**src/rtl/pwl_synth_pkg.sv**
```systemverilog
// Shared defaults and FSM state encoding for the PWL synth audio output path.
// No logic here; imported by the mixer and its PWM back end.
package pwl_synth_pkg;

    localparam int DEF_NUM_CHANNELS = 4;
    localparam int DEF_SAMPLE_BITS  = 10;
    localparam int DEF_PWM_BITS     = DEF_SAMPLE_BITS + $clog2(DEF_NUM_CHANNELS);

    typedef enum logic {
        ACCUM = 1'b0,
        HOLD  = 1'b1
    } mix_state_e;

endpackage

```
**src/rtl/pwl_pwm_dac.sv**
```systemverilog
// Free-running PWM counter and comparator with a wrap-aligned duty register.
// pwm_out is registered (one cycle behind the counter); duty_load is honoured only on the wrap cycle.
module pwl_pwm_dac
    import pwl_synth_pkg::*;
#(
    parameter int PWM_BITS = DEF_PWM_BITS
) (
    input  logic                clk,
    input  logic                reset,
    input  logic                duty_load,
    input  logic [PWM_BITS-1:0] duty,
    output logic                pwm_out,
    output logic                wrap
);

    localparam logic [PWM_BITS-1:0] MID = {1'b1, {(PWM_BITS-1){1'b0}}};

    logic [PWM_BITS-1:0] cnt_q;
    logic [PWM_BITS-1:0] duty_q;
    logic                pwm_q;

    assign wrap    = &cnt_q;
    assign pwm_out = pwm_q;

    always_ff @(posedge clk) begin
        if (reset) begin
            cnt_q  <= '0;
            duty_q <= MID;
            pwm_q  <= 1'b0;
        end else begin
            cnt_q <= cnt_q + 1'b1;
            pwm_q <= (cnt_q < duty_q);
            // Swapping duty only as the counter rolls over keeps each period intact.
            if (duty_load && wrap) begin
                duty_q <= duty;
            end
        end
    end

endmodule

```
**src/rtl/pwl_output_mixer.sv**
```systemverilog
// Sums one signed sample per channel into a frame and hands it, offset-binary, to the PWM DAC.
// Frames must arrive in channel order; in_ready drops while a finished frame waits for the next wrap.
module pwl_output_mixer
    import pwl_synth_pkg::*;
#(
    parameter int NUM_CHANNELS = DEF_NUM_CHANNELS,
    parameter int SAMPLE_BITS  = DEF_SAMPLE_BITS,
    parameter int PWM_BITS     = DEF_PWM_BITS
) (
    input  logic                   clk,
    input  logic                   reset,
    input  logic                   in_valid,
    output logic                   in_ready,
    input  logic [1:0]             in_channel,
    input  logic [SAMPLE_BITS-1:0] in_sample,
    output logic                   pwm_out,
    output logic [PWM_BITS-1:0]    out_sample,
    output logic                   out_tick,
    output logic                   seq_error
);

    localparam int                  EXT     = PWM_BITS - SAMPLE_BITS;
    localparam logic [1:0]          LAST_CH = 2'(NUM_CHANNELS - 1);
    localparam logic [PWM_BITS-1:0] MID     = {1'b1, {(PWM_BITS-1){1'b0}}};

    mix_state_e          state_q;
    logic [PWM_BITS-1:0] acc_q;
    logic [PWM_BITS-1:0] pending_q;
    logic [PWM_BITS-1:0] out_sample_q;
    logic [1:0]          next_ch_q;
    logic                tick_q;
    logic                seq_err_q;

    logic [PWM_BITS-1:0] sample_ext;
    logic [PWM_BITS-1:0] sum_d;
    logic                xfer;
    logic                wrap;

    assign sample_ext = {{EXT{in_sample[SAMPLE_BITS-1]}}, in_sample};
    assign sum_d      = acc_q + sample_ext;
    assign in_ready   = (state_q == ACCUM);
    assign xfer       = in_valid && in_ready;

    assign out_sample = out_sample_q;
    assign out_tick   = tick_q;
    assign seq_error  = seq_err_q;

    always_ff @(posedge clk) begin
        if (reset) begin
            state_q      <= ACCUM;
            acc_q        <= '0;
            pending_q    <= '0;
            out_sample_q <= MID;
            next_ch_q    <= '0;
            tick_q       <= 1'b0;
            seq_err_q    <= 1'b0;
        end else begin
            tick_q <= 1'b0;
            if (xfer) begin
                if (in_channel == next_ch_q) begin
                    if (next_ch_q == LAST_CH) begin
                        // Flipping the sign bit maps two's complement onto an unsigned duty.
                        pending_q <= {~sum_d[PWM_BITS-1], sum_d[PWM_BITS-2:0]};
                        acc_q     <= '0;
                        next_ch_q <= '0;
                        state_q   <= HOLD;
                    end else begin
                        acc_q     <= sum_d;
                        next_ch_q <= next_ch_q + 2'd1;
                    end
                end else begin
                    seq_err_q <= 1'b1;
                    if (in_channel == 2'd0) begin
                        acc_q     <= sample_ext;
                        next_ch_q <= 2'd1;
                    end else begin
                        acc_q     <= '0;
                        next_ch_q <= '0;
                    end
                end
            end
            if ((state_q == HOLD) && wrap) begin
                out_sample_q <= pending_q;
                tick_q       <= 1'b1;
                state_q      <= ACCUM;
            end
        end
    end

    pwl_pwm_dac #(
        .PWM_BITS (PWM_BITS)
    ) u_dac (
        .clk       (clk),
        .reset     (reset),
        .duty_load (state_q == HOLD),
        .duty      (pending_q),
        .pwm_out   (pwm_out),
        .wrap      (wrap)
    );

endmodule

```
**config.mk**
```make
export PLATFORM = asap7
export DESIGN_NAME = pwl_output_mixer
export DESIGN_NICKNAME = d
export VERILOG_FILES = /design/src/rtl/pwl_synth_pkg.sv /design/src/rtl/pwl_pwm_dac.sv /design/src/rtl/pwl_output_mixer.sv
export SDC_FILE = /design/constraint.sdc
export NUM_CORES = 1
export LEC_CHECK = 0
export BUFFER_PORTS_ARGS = -buffer_cell BUFx4_ASAP7_75t_R
export CORE_UTILIZATION = 25
export CORNER = BC
export DETAILED_ROUTE_END_ITERATION = 6
export SYNTH_ARGS = -nofsm -noshare
export SYNTH_HDL_FRONTEND = slang
export SYNTH_SLANG_ARGS = --single-unit
```
**constraint.sdc**
```tcl
# times in ps, capacitances in fF
create_clock -name clk -period 290 [get_ports clk]
set_clock_uncertainty 15 [all_clocks]
set_input_delay 0 -clock clk [delete_from_list [all_inputs] [get_ports clk]]
set_output_delay 0 -clock clk [all_outputs]
set_load 0.5 [all_outputs]
```
# Word-level counts from Yosys, hierarchy flattened
# Cells that the tools add are included.
dict set report classes {
  bitwise_logic 3
  magnitude_cmp 1
  addsub 3
  muxes 7
  n_reduce_logical 7
  n_eq_ne 2
}
# op count
set ops {}
lappend ops {{$mux W12} 3}
lappend ops {{$add A12 B1 Y12 const B} 1}
lappend ops {{$add A12 B12 Y12} 1}
lappend ops {{$lt A12 B12 Y1} 1}
lappend ops {{$reduce_and A12 Y1} 1}
lappend ops {{$mux W2} 2}
lappend ops {{$not A1 Y1} 3}
lappend ops {{$reduce_and A3 Y1} 1}
lappend ops {{$add A2 B1 Y2 const B} 1}
lappend ops {{$eq A2 B2 Y1} 1}
lappend ops {{$eq A2 B2 Y1 const B} 1}
lappend ops {{$logic_and A1 B1 Y1} 2}
lappend ops {{$logic_not A2 Y1} 1}
lappend ops {{$mux W1} 2}
lappend ops {{$reduce_and A2 Y1} 1}
lappend ops {{$reduce_or A2 Y1} 1}
dict set report totals {
  ff_bits 54
  input_bits 15
  elab_cells 32
}

# Depth between registers and ports, before layout
# Gate-level depths: netlist of the first run.
dict set report logic_depth {
  word_depth 3
  depth_mapped 10
}

# Cells and area by module
# A second synthesis of the first run with hierarchy kept.
dict set report hier_totals {
  hier_cells 412
  area_unflattened_um2 53.304
}
# mod cells_each area_per_inst_um2 instances seq_area_each_um2
set by_module_without_submodules {}
lappend by_module_without_submodules {pwl_output_mixer 279 35.444 1 11.956}
lappend by_module_without_submodules {pwl_pwm_dac 133 17.860 1 7.290}

# Least setup slack after synthesis of the first run
# OpenSTA, ideal clock, no wires.
dict set report synth_timing {
  kind {reg-to-reg}
  startpoint {register u_dac.cnt_q[1]}
  endpoint {register u_dac.duty_q[10]}
  path_stages_with_launch 9
  n_path_buf 1
  required_time_ps 261.4
  arrival_time_ps 251.9
  setup_time_ps 13.6
  slack_ps 9.5
  period_less_slack_ps 280.5
  path_cell_list {DFFHQNx1 -> OR5x1 -> OR3x1 -> OR3x2 -> OR3x1 -> OR3x2 -> OR2x6 -> BUFx12f -> OAI22x1}
}
dict set report synth_via {
  elab_chain_cells 2
}
# item line
set synth_rtl {}
lappend synth_rtl {{start, declared} pwl_pwm_dac.sv:18} ;# logic [PWM_BITS-1:0] cnt_q;
lappend synth_rtl {{start signal, assigned} pwl_pwm_dac.sv:31} ;# cnt_q <= cnt_q + 1'b1;
lappend synth_rtl {{$reduce_and A12 Y1} pwl_pwm_dac.sv:22} ;# assign wrap = &cnt_q;
lappend synth_rtl {{$logic_and A1 B1 Y1} pwl_pwm_dac.sv:34} ;# if (duty_load && wrap) begin
lappend synth_rtl {{end signal, assigned} pwl_pwm_dac.sv:35} ;# duty_q <= duty;
lappend synth_rtl {{end, declared} pwl_pwm_dac.sv:19} ;# logic [PWM_BITS-1:0] duty_q;
# Every way passes these cells.
# A chain may end at the register's enable or synchronous reset.

# Final worst setup path of the first run
dict set report layout_timing {
  startpoint {register u_dac.cnt_q[3]}
  endpoint {register u_dac.duty_q[2]}
}
# Same word-level chain as after synthesis.

==> results of run 1 <==
## state kept, by name (all words and copies together) (netlist names)
signal and flops:
acc_q 12, pending_q 12, state_q 1, seq_error 1
u_dac.cnt_q 12, u_dac.duty_q 12, next_ch_q 2, u_dac.pwm_out 1
out_tick 1
## cell type report
type	count	share of cell area (%)
Multi-Input combinational cell	232	48.6
Sequential cell	54	28.6
Timing Repair Buffer	71	11.2
Tap cell	100	5.30
Inverter	51	4.08
Clock buffer	7	1.94
Clock inverter	1	0.212
## cell families after synthesis
logic type / count (synthesis) / synth area share [%]
buffers and inverters: 69 / 8.25
AO/OA/AOI/OAI: 108 / 28.9
AND/OR/NAND/NOR: 93 / 18.4
adder cells (fa/ha/maj): 7 / 2.14
XOR/XNOR: 24 / 8.32
flip-flops: 54 / 34.0
## routing by layer
layer / GRT usage (%) / wire length, um / vias to the layer above
M1: - / - / 1354
M2: 11.5 / 397 / 1836
M3: 8.43 / 408 / 169
M4: 1.64 / 85 / 17
M5: 1.21 / 19 / 0
M6: 0 / 0 / 0
M7: 0 / 0 / -
## cell usage after synthesis, types with 2 or more instances
cell type              n
AND2x2_ASAP7_75t_R    19
AND3x1_ASAP7_75t_R    15
AND4x1_ASAP7_75t_R     3
AO21x1_ASAP7_75t_R    14
AO221x1_ASAP7_75t_R   11
AO22x1_ASAP7_75t_R     5
AO32x1_ASAP7_75t_R     3
AOI211x1_ASAP7_75t_R   2
AOI21x1_ASAP7_75t_R    7
BUFx2_ASAP7_75t_R     16
DFFHQNx1_ASAP7_75t_R  54
INVx1_ASAP7_75t_R     50
MAJx2_ASAP7_75t_R      6
NAND2x1_ASAP7_75t_R   18
NOR2x1_ASAP7_75t_R     9
OA211x2_ASAP7_75t_R   23
OA21x2_ASAP7_75t_R    14
OA22x2_ASAP7_75t_R     2
OAI21x1_ASAP7_75t_R    9
OAI22x1_ASAP7_75t_R   12
OR2x2_ASAP7_75t_R      9
OR3x1_ASAP7_75t_R     12
OR3x2_ASAP7_75t_R      2
OR5x1_ASAP7_75t_R      3
XNOR2x2_ASAP7_75t_R   16
XOR2x2_ASAP7_75t_R     8
## worst min-delay path by stage
stage                              from  slack, ps                   endpoint
after detailed placement          reset          9  next_ch_q[1]$_SDFFE_PP0P_
after global placement            reset          9  next_ch_q[1]$_SDFFE_PP0P_
final                      in_sample[1]          2  pending_q[1]$_SDFFE_PP0P_
after CTS                  in_sample[9]        0.7      acc_q[9]$_SDFFE_PP0P_
after global routing       in_sample[9]          2      acc_q[9]$_SDFFE_PP0P_
after floorplan           in_channel[1]         -3  next_ch_q[1]$_SDFFE_PP0P_
## worst max-delay path, stage by stage (launching register included)
cell	delay [ps]
DFFHQNx1_ASAP7_75t_R	41
OR5x1_ASAP7_75t_R	44
OR3x1_ASAP7_75t_R	32
OR3x2_ASAP7_75t_R	32
OR3x1_ASAP7_75t_R	28
OR3x2_ASAP7_75t_R	31
NAND2x2_ASAP7_75t_R	12
BUFx3_ASAP7_75t_R	30
OAI22x1_ASAP7_75t_R	13
## power by group through the flow
stage / Clock (uW) / Sequential, uW / Combinational [uW]
4_1_cts: 201 / 294 / 138
3_3_place_gp: 0 / 305 / 127
5_1_grt: 208 / 295 / 144
6_report: 199 / 294 / 138
3_5_place_dp: 0 / 305 / 128
2_1_floorplan: 0 / 305 / 107
## cell usage in the layout, fill, tap and decap left out, drive strengths merged, types with 2 or more instances in the layout
cell and instances:
OAI21 9, OA211 23, NAND2 19, AO32 3, AND4 3, AO221 11, BUF 78, OR5 3
OA22 2, OA21 14, OR3 14, AO22 5, AOI21 7, XNOR2 16, AOI211 2, AND3 15
MAJ 6, DFFHQN 54, AO21 14, NOR2 9, XOR2 8, OR2 10, AND2 19, INV 52
OAI22 12
## per-stage QoR
stage / util, % / hold WS, ps / instance area [um2] / std cells
global placement: 28.1 / 8.62 / 51.5 / 476
detailed placement: 28.1 / 8.98 / 51.5 / 476
global route: 30.0 / 1.87 / 55.0 / 516
CTS: 30.0 / 0.738 / 55.0 / 516
finish: 30.0 / 1.97 / 55.0 / 516
floorplan: - / -3.41 / 46.3 / 355
## repair_timing
action,in CTS,in global routing
hold endpoints to repair,35,0
endpoints found under the setup margin,0,0
gates resized for setup,0,0
hold buffers,32,0
==> run metrics, run 1 <==
status finished, final reports clean; antenna diode count 0; vias in the first global route 3084; final hold vios 0; worst hold stages 5; switch share 27.1%; clock insertion delay at the later pin of the skew report 46 ps; post-route antenna net violation count 0; kind of start point of the critical path flop; internal cell power 460 uW; routed wire length 910 um; critical path data required time 321 ps; share of the cycle needed by the critical path after routing 96.8%; max-capacitance violation count 0; peak fanout along the critical path 11; relative contribution of sequential cells to total power 46.6%; Area growth, synth to finish 18.8%; static leakage 0.0358 uW; area taken by multi-input logic gates 26.7 um2; global-route total usage across every layer 4.66%; Mapped Cells 355; Post-Synthesis Mean Instance Area 0.130 um2; path type of the worst setup path flop to flop; Peak Freq 3560 MHz; layout cell share with drive strength beyond 1 44.7%; synthesized netlist net count 371; wire length per cell 1.76 um; leading area contributor after synthesis DFFHQNx1_ASAP7_75t_R; starting utilization of the core area 25.3%; top-level I/O count 31; Setup WS pre-CTS 5.01 ps; setup slack of the critical path after layout 9.42 ps; total core area 183 um2; start of the worst register-to-register path u_dac.cnt_q[3]$_SDFF_PP0_; Pre-antenna DRT Iters 4; clock network fraction of total power 31.5%; number of cell instances on the worst register-to-register path 8; Filler Cell Count 843; cell row count 50; wire length of the first global-routing pass 1480 um; number of nets in the layout 431; total congestion overflow 0; deepest clock path buffer count 2; die outline width 15.6 um; maximum number of pins on one net before global-route repair 19; library cells used by synthesis 39; crit path launch u_dac.cnt_q[3]$_SDFF_PP0_; setup-violating endpoint count in the final report 0; post-layout minimum cycle time 281 ps; share of synthesized flip-flops with an asynchronous set or reset 0%; Post-CTS Setup Repair Bufs 0; Buffers on Ports 30; most frequently used flop master after synthesis DFFHQNx1_ASAP7_75t_R; Slew Limit Headroom 67.6%; sequential share of the synthesized area 34.0%; max-slew violation count 0; pin slew with the least headroom to its limit 104 ps; number of buffers inserted during clock tree synthesis 5; portion of total power attributed to combinational logic 21.9%; cell types occupying the most area after synthesis DFFHQNx1_ASAP7_75t_R 34%, OA211x2_ASAP7_75t_R 5.8%, XNOR2x2_ASAP7_75t_R 5.5%, INVx1_ASAP7_75t_R 4.7%, OAI22x1_ASAP7_75t_R 3.8%; worst min-delay path category input pin to flop; total number of vias 3376; TritonCTS clock tree built; DR iter-0 viols 101; DRC errors left 0; number of H-tree branching levels 2; synthesized cell area 46.3 um2; area of all sequential standard cells 15.7 um2; cell area power density 11500 nW/um2; data arrival time at the worst-slack endpoint 311 ps; timing endpoint of the critical path u_dac.duty_q[2]$_SDFFE_PP0P_; clock edge transition at the registers on the reported setup and hold paths 23 ps; Final Wtd Congestion 0.560; clock sink count 54; share of the synthesized area in the top cell type 34.0%; height of the die 15.6 um; register-to-register setup slack 9 ps; CP endpoint kind flop; setup TNS after final layout 0 ps; RSZ-0062 raised after global routing no; Die ar. 244 um2; switching power total 171 uW; half-perimeter wire length after detailed placement 669 um; FF-to-FF End u_dac.duty_q[2]$_SDFFE_PP0P_; total of flip-flops plus latches after synthesis 54; CTS root buffer BUFx4_ASAP7_75t_R; Max VDD drop 2.77 mV; yosys synthesis warning count 1; total power consumption of the routed design 631 uW; number of vias per cell 6.54
No activity file was read; power rests on OpenSTA's default activity.
==> run 2: changes to the inputs <==
--- a/config.mk
+++ b/config.mk
@@ -6,7 +6,7 @@
 export NUM_CORES = 1
 export LEC_CHECK = 0
 export BUFFER_PORTS_ARGS = -buffer_cell BUFx4_ASAP7_75t_R
-export CORE_UTILIZATION = 25
+export CORE_UTILIZATION = 35
 export CORNER = BC
 export DETAILED_ROUTE_END_ITERATION = 6
 export SYNTH_ARGS = -nofsm -noshare
==> run 2 against run 1 <==
  * Core utilization grew 12 points
  * Die area shrank 25%
  * Critical endpoint is now u_dac.duty_q[7]$_SDFFE_PP0P_
  * Sequential power is essentially flat
  * Sequential cell count is the same
==> run metrics, run 2 (synthesis gave the netlist of run 1 again) <==
status finished, final reports clean (unchanged); critical path data required time 319 ps (was 321 ps); clock insertion delay at the later pin of the skew report 45 ps (was 46 ps); ordered list of cells on the worst path OR5x1, OR3x1, OR3x2, OR3x1, OR3x2, NAND2x2, BUFx6f, OAI22x1 (was OR5x1, OR3x1, OR3x2, OR3x1, OR3x2, NAND2x2, BUFx3, OAI22x1); global-route total usage across every layer 5.97% (was 4.66%); amount of wire on M4 after detailed routing 47 um (was 85 um); clock sink count 54 (unchanged); Post-CTS Setup Repair Bufs 0 (unchanged); total core area 130 um2 (was 183 um2); wire length per cell 1.72 um (was 1.76 um); library cell contributing the largest single delay on the critical path OR5x1_ASAP7_75t_R (unchanged); DRC errors left 0 (unchanged); setup TNS after final layout 0 ps (unchanged); die outline width 13.5 um (was 15.6 um); Max VDD drop 3.00 mV (was 2.77 mV); Buf+Inv Stages, Crit Path 1 (unchanged); RSZ-0062 raised after global routing no (unchanged); number of vias per cell 6.59 (was 6.54); worst min-delay path category input pin to flop (unchanged); cell row count 42 (was 50); half-perimeter wire length after detailed placement 632 um (was 669 um); max-slew violation count 0 (unchanged); setup-violating endpoint count in the final report 0 (unchanged); cell area power density 10800 nW/um2 (was 11500 nW/um2); Final Wtd Congestion 0.509 (was 0.560); number of buffers inserted during clock tree synthesis 5 (unchanged); antenna diode count 0 (unchanged); setup slack of the critical path after layout 14.1 ps (was 9.42 ps); area of all sequential standard cells 15.7 um2 (unchanged); Filler Cell Count 651 (was 843); layout cell share with drive strength beyond 1 44.8% (was 44.7%); data arrival time at the worst-slack endpoint 305 ps (was 311 ps); total congestion overflow 0 (unchanged); vias in the first global route 3017 (was 3084); summed area of non-filler cells in the final layout 54.5 um2 (was 55.0 um2); Final Util 42.0% (was 30.0%); Setup WS pre-CTS 8.99 ps (was 5.01 ps); kind of start point of the critical path flop (unchanged); peak fanout along the critical path 8 (was 11); clock edge transition at the registers on the reported setup and hold paths 23 ps (about the same); starting utilization of the core area 35.6% (was 25.3%); category of cells accounting for the largest share of critical-path delay simple AND/OR/NAND/NOR gates (unchanged); total number of vias 3301 (was 3376); number of nets in the layout 432 (was 431); number of H-tree branching levels 2 (unchanged); leading cell types in the layout, fill and taps excluded 54 x DFFHQNx1_ASAP7_75t_R, 50 x INVx1_ASAP7_75t_R, 35 x BUFx4_ASAP7_75t_R (unchanged); final hold vios 0 (unchanged); DR iter-0 viols 51 (was 101); share of the cycle needed by the critical path after routing 95.1% (was 96.8%); top-level I/O count 31 (unchanged); Slew Limit Headroom 61.1% (was 67.6%); post-route antenna net violation count 0 (unchanged); TritonCTS clock tree built (unchanged); dpl cell area 51.1 um2 (was 51.5 um2); static leakage 0.0355 uW (was 0.0358 uW); Buffers on Ports 30 (unchanged); area taken by multi-input logic gates 26.7 um2 (unchanged); Area growth, synth to finish 17.7% (was 18.8%); pin slew with the least headroom to its limit 124 ps (was 104 ps); total power consumption of the routed design 587 uW (was 631 uW); Pre-antenna DRT Iters 3 (was 4); post-layout minimum cycle time 276 ps (was 281 ps); most common cell after layout, fill and taps aside DFFHQNx1_ASAP7_75t_R (unchanged); deepest clock path buffer count 2 (unchanged); highest cell delay on the worst timing path 43 ps (was 44 ps); CP endpoint kind flop (unchanged); CTS root buffer BUFx4_ASAP7_75t_R (unchanged); maximum number of pins on one net before global-route repair 25 (was 19); total routed wire length on the M2 layer 398 um (was 397 um); path type of the worst setup path flop to flop (unchanged); routed wire length 860 um (was 910 um); height of the die 13.5 um (was 15.6 um); Die ar. 182 um2 (was 244 um2); wire length of the first global-routing pass 1420 um (was 1480 um); Peak Freq 3620 MHz (was 3560 MHz); M3 wire length 399 um (was 408 um); max-capacitance violation count 0 (unchanged)
run 2: cell count changes in the layout (fill, tap and decap cells not counted):
cell / change
INVx6_ASAP7_75t_R: -1
BUFx24_ASAP7_75t_R: -1
BUFx2_ASAP7_75t_R: +1
BUFx6f_ASAP7_75t_R: +1
CKINVDCx5p33_ASAP7_75t_R: +1
BUFx3_ASAP7_75t_R: -1
INVx3_ASAP7_75t_R: +1
run 2: metrics by stage:
step | std cells | hold slack [ps]
final | 501 | 1.86
after global routing | 501 | 3.06
after CTS | 501 | 1.21
after detailed placement | 460 | 8.98
after global placement | 460 | 8.84
after floorplan | 355 | -3.41
run 2: repair_timing:
| item | in CTS | in global routing |
|---|---|---|
| setup endpoints to repair | 0 | 0 |
| gates resized for setup | 0 | 0 |
| hold buffers | 33 | 0 |
| endpoints found under the hold margin | 35 | 0 |
run 2: report_power, final:
group / switching, uW / leakage [uW] / total, uW / internal [uW]
clock network: 98.9 / 0.000610 / 154 / 55.6
logic: 63.6 / 0.0261 / 138 / 74.2
registers: 6.79 / 0.00880 / 294 / 287
run 2: path summary, 6_finish.rpt:
check,startpoint,to,slack (ps),cells after the start
setup / recovery,u_dac.cnt_q[3]$_SDFF_PP0_,u_dac.duty_q[7]$_SDFFE_PP0P_,14,8
hold / removal,in_sample[1],pending_q[1]$_SDFFE_PP0P_,2,5
setup reg to reg,u_dac.cnt_q[3]$_SDFF_PP0_,u_dac.duty_q[7]$_SDFFE_PP0P_,14,8
hold reg to reg,pending_q[10]$_SDFFE_PP0P_,u_dac.duty_q[10]$_SDFFE_PP0P_,19,1
run 2: metal layers:
layer,up-vias,part of all wire (%),GRT usage [%]
M1,1356,-,-
M2,1816,46,14.3
M3,113,46,11.8
M4,16,5.5,1.79
M5,0,1.5,1.11
M6,0,0,0
M7,-,0,0
run 2: final cells by class:
cell class | instances | share of cell area [%]
Clock buffer | 6 | 1.15
Multi-Input combinational cell | 232 | 49.0
Clock inverter | 2 | 0.723
Timing Repair Buffer | 72 | 11.6
Inverter | 51 | 4.12
Tap cell | 84 | 4.50
Sequential cell | 54 | 28.9
run 2: tightest hold or removal path, cell delays in order:
cell                 delay, ps
BUFx2_ASAP7_75t_R           11
BUFx4_ASAP7_75t_R           20
FAx1_ASAP7_75t_R            13
INVx1_ASAP7_75t_R            9
OA211x2_ASAP7_75t_R         22
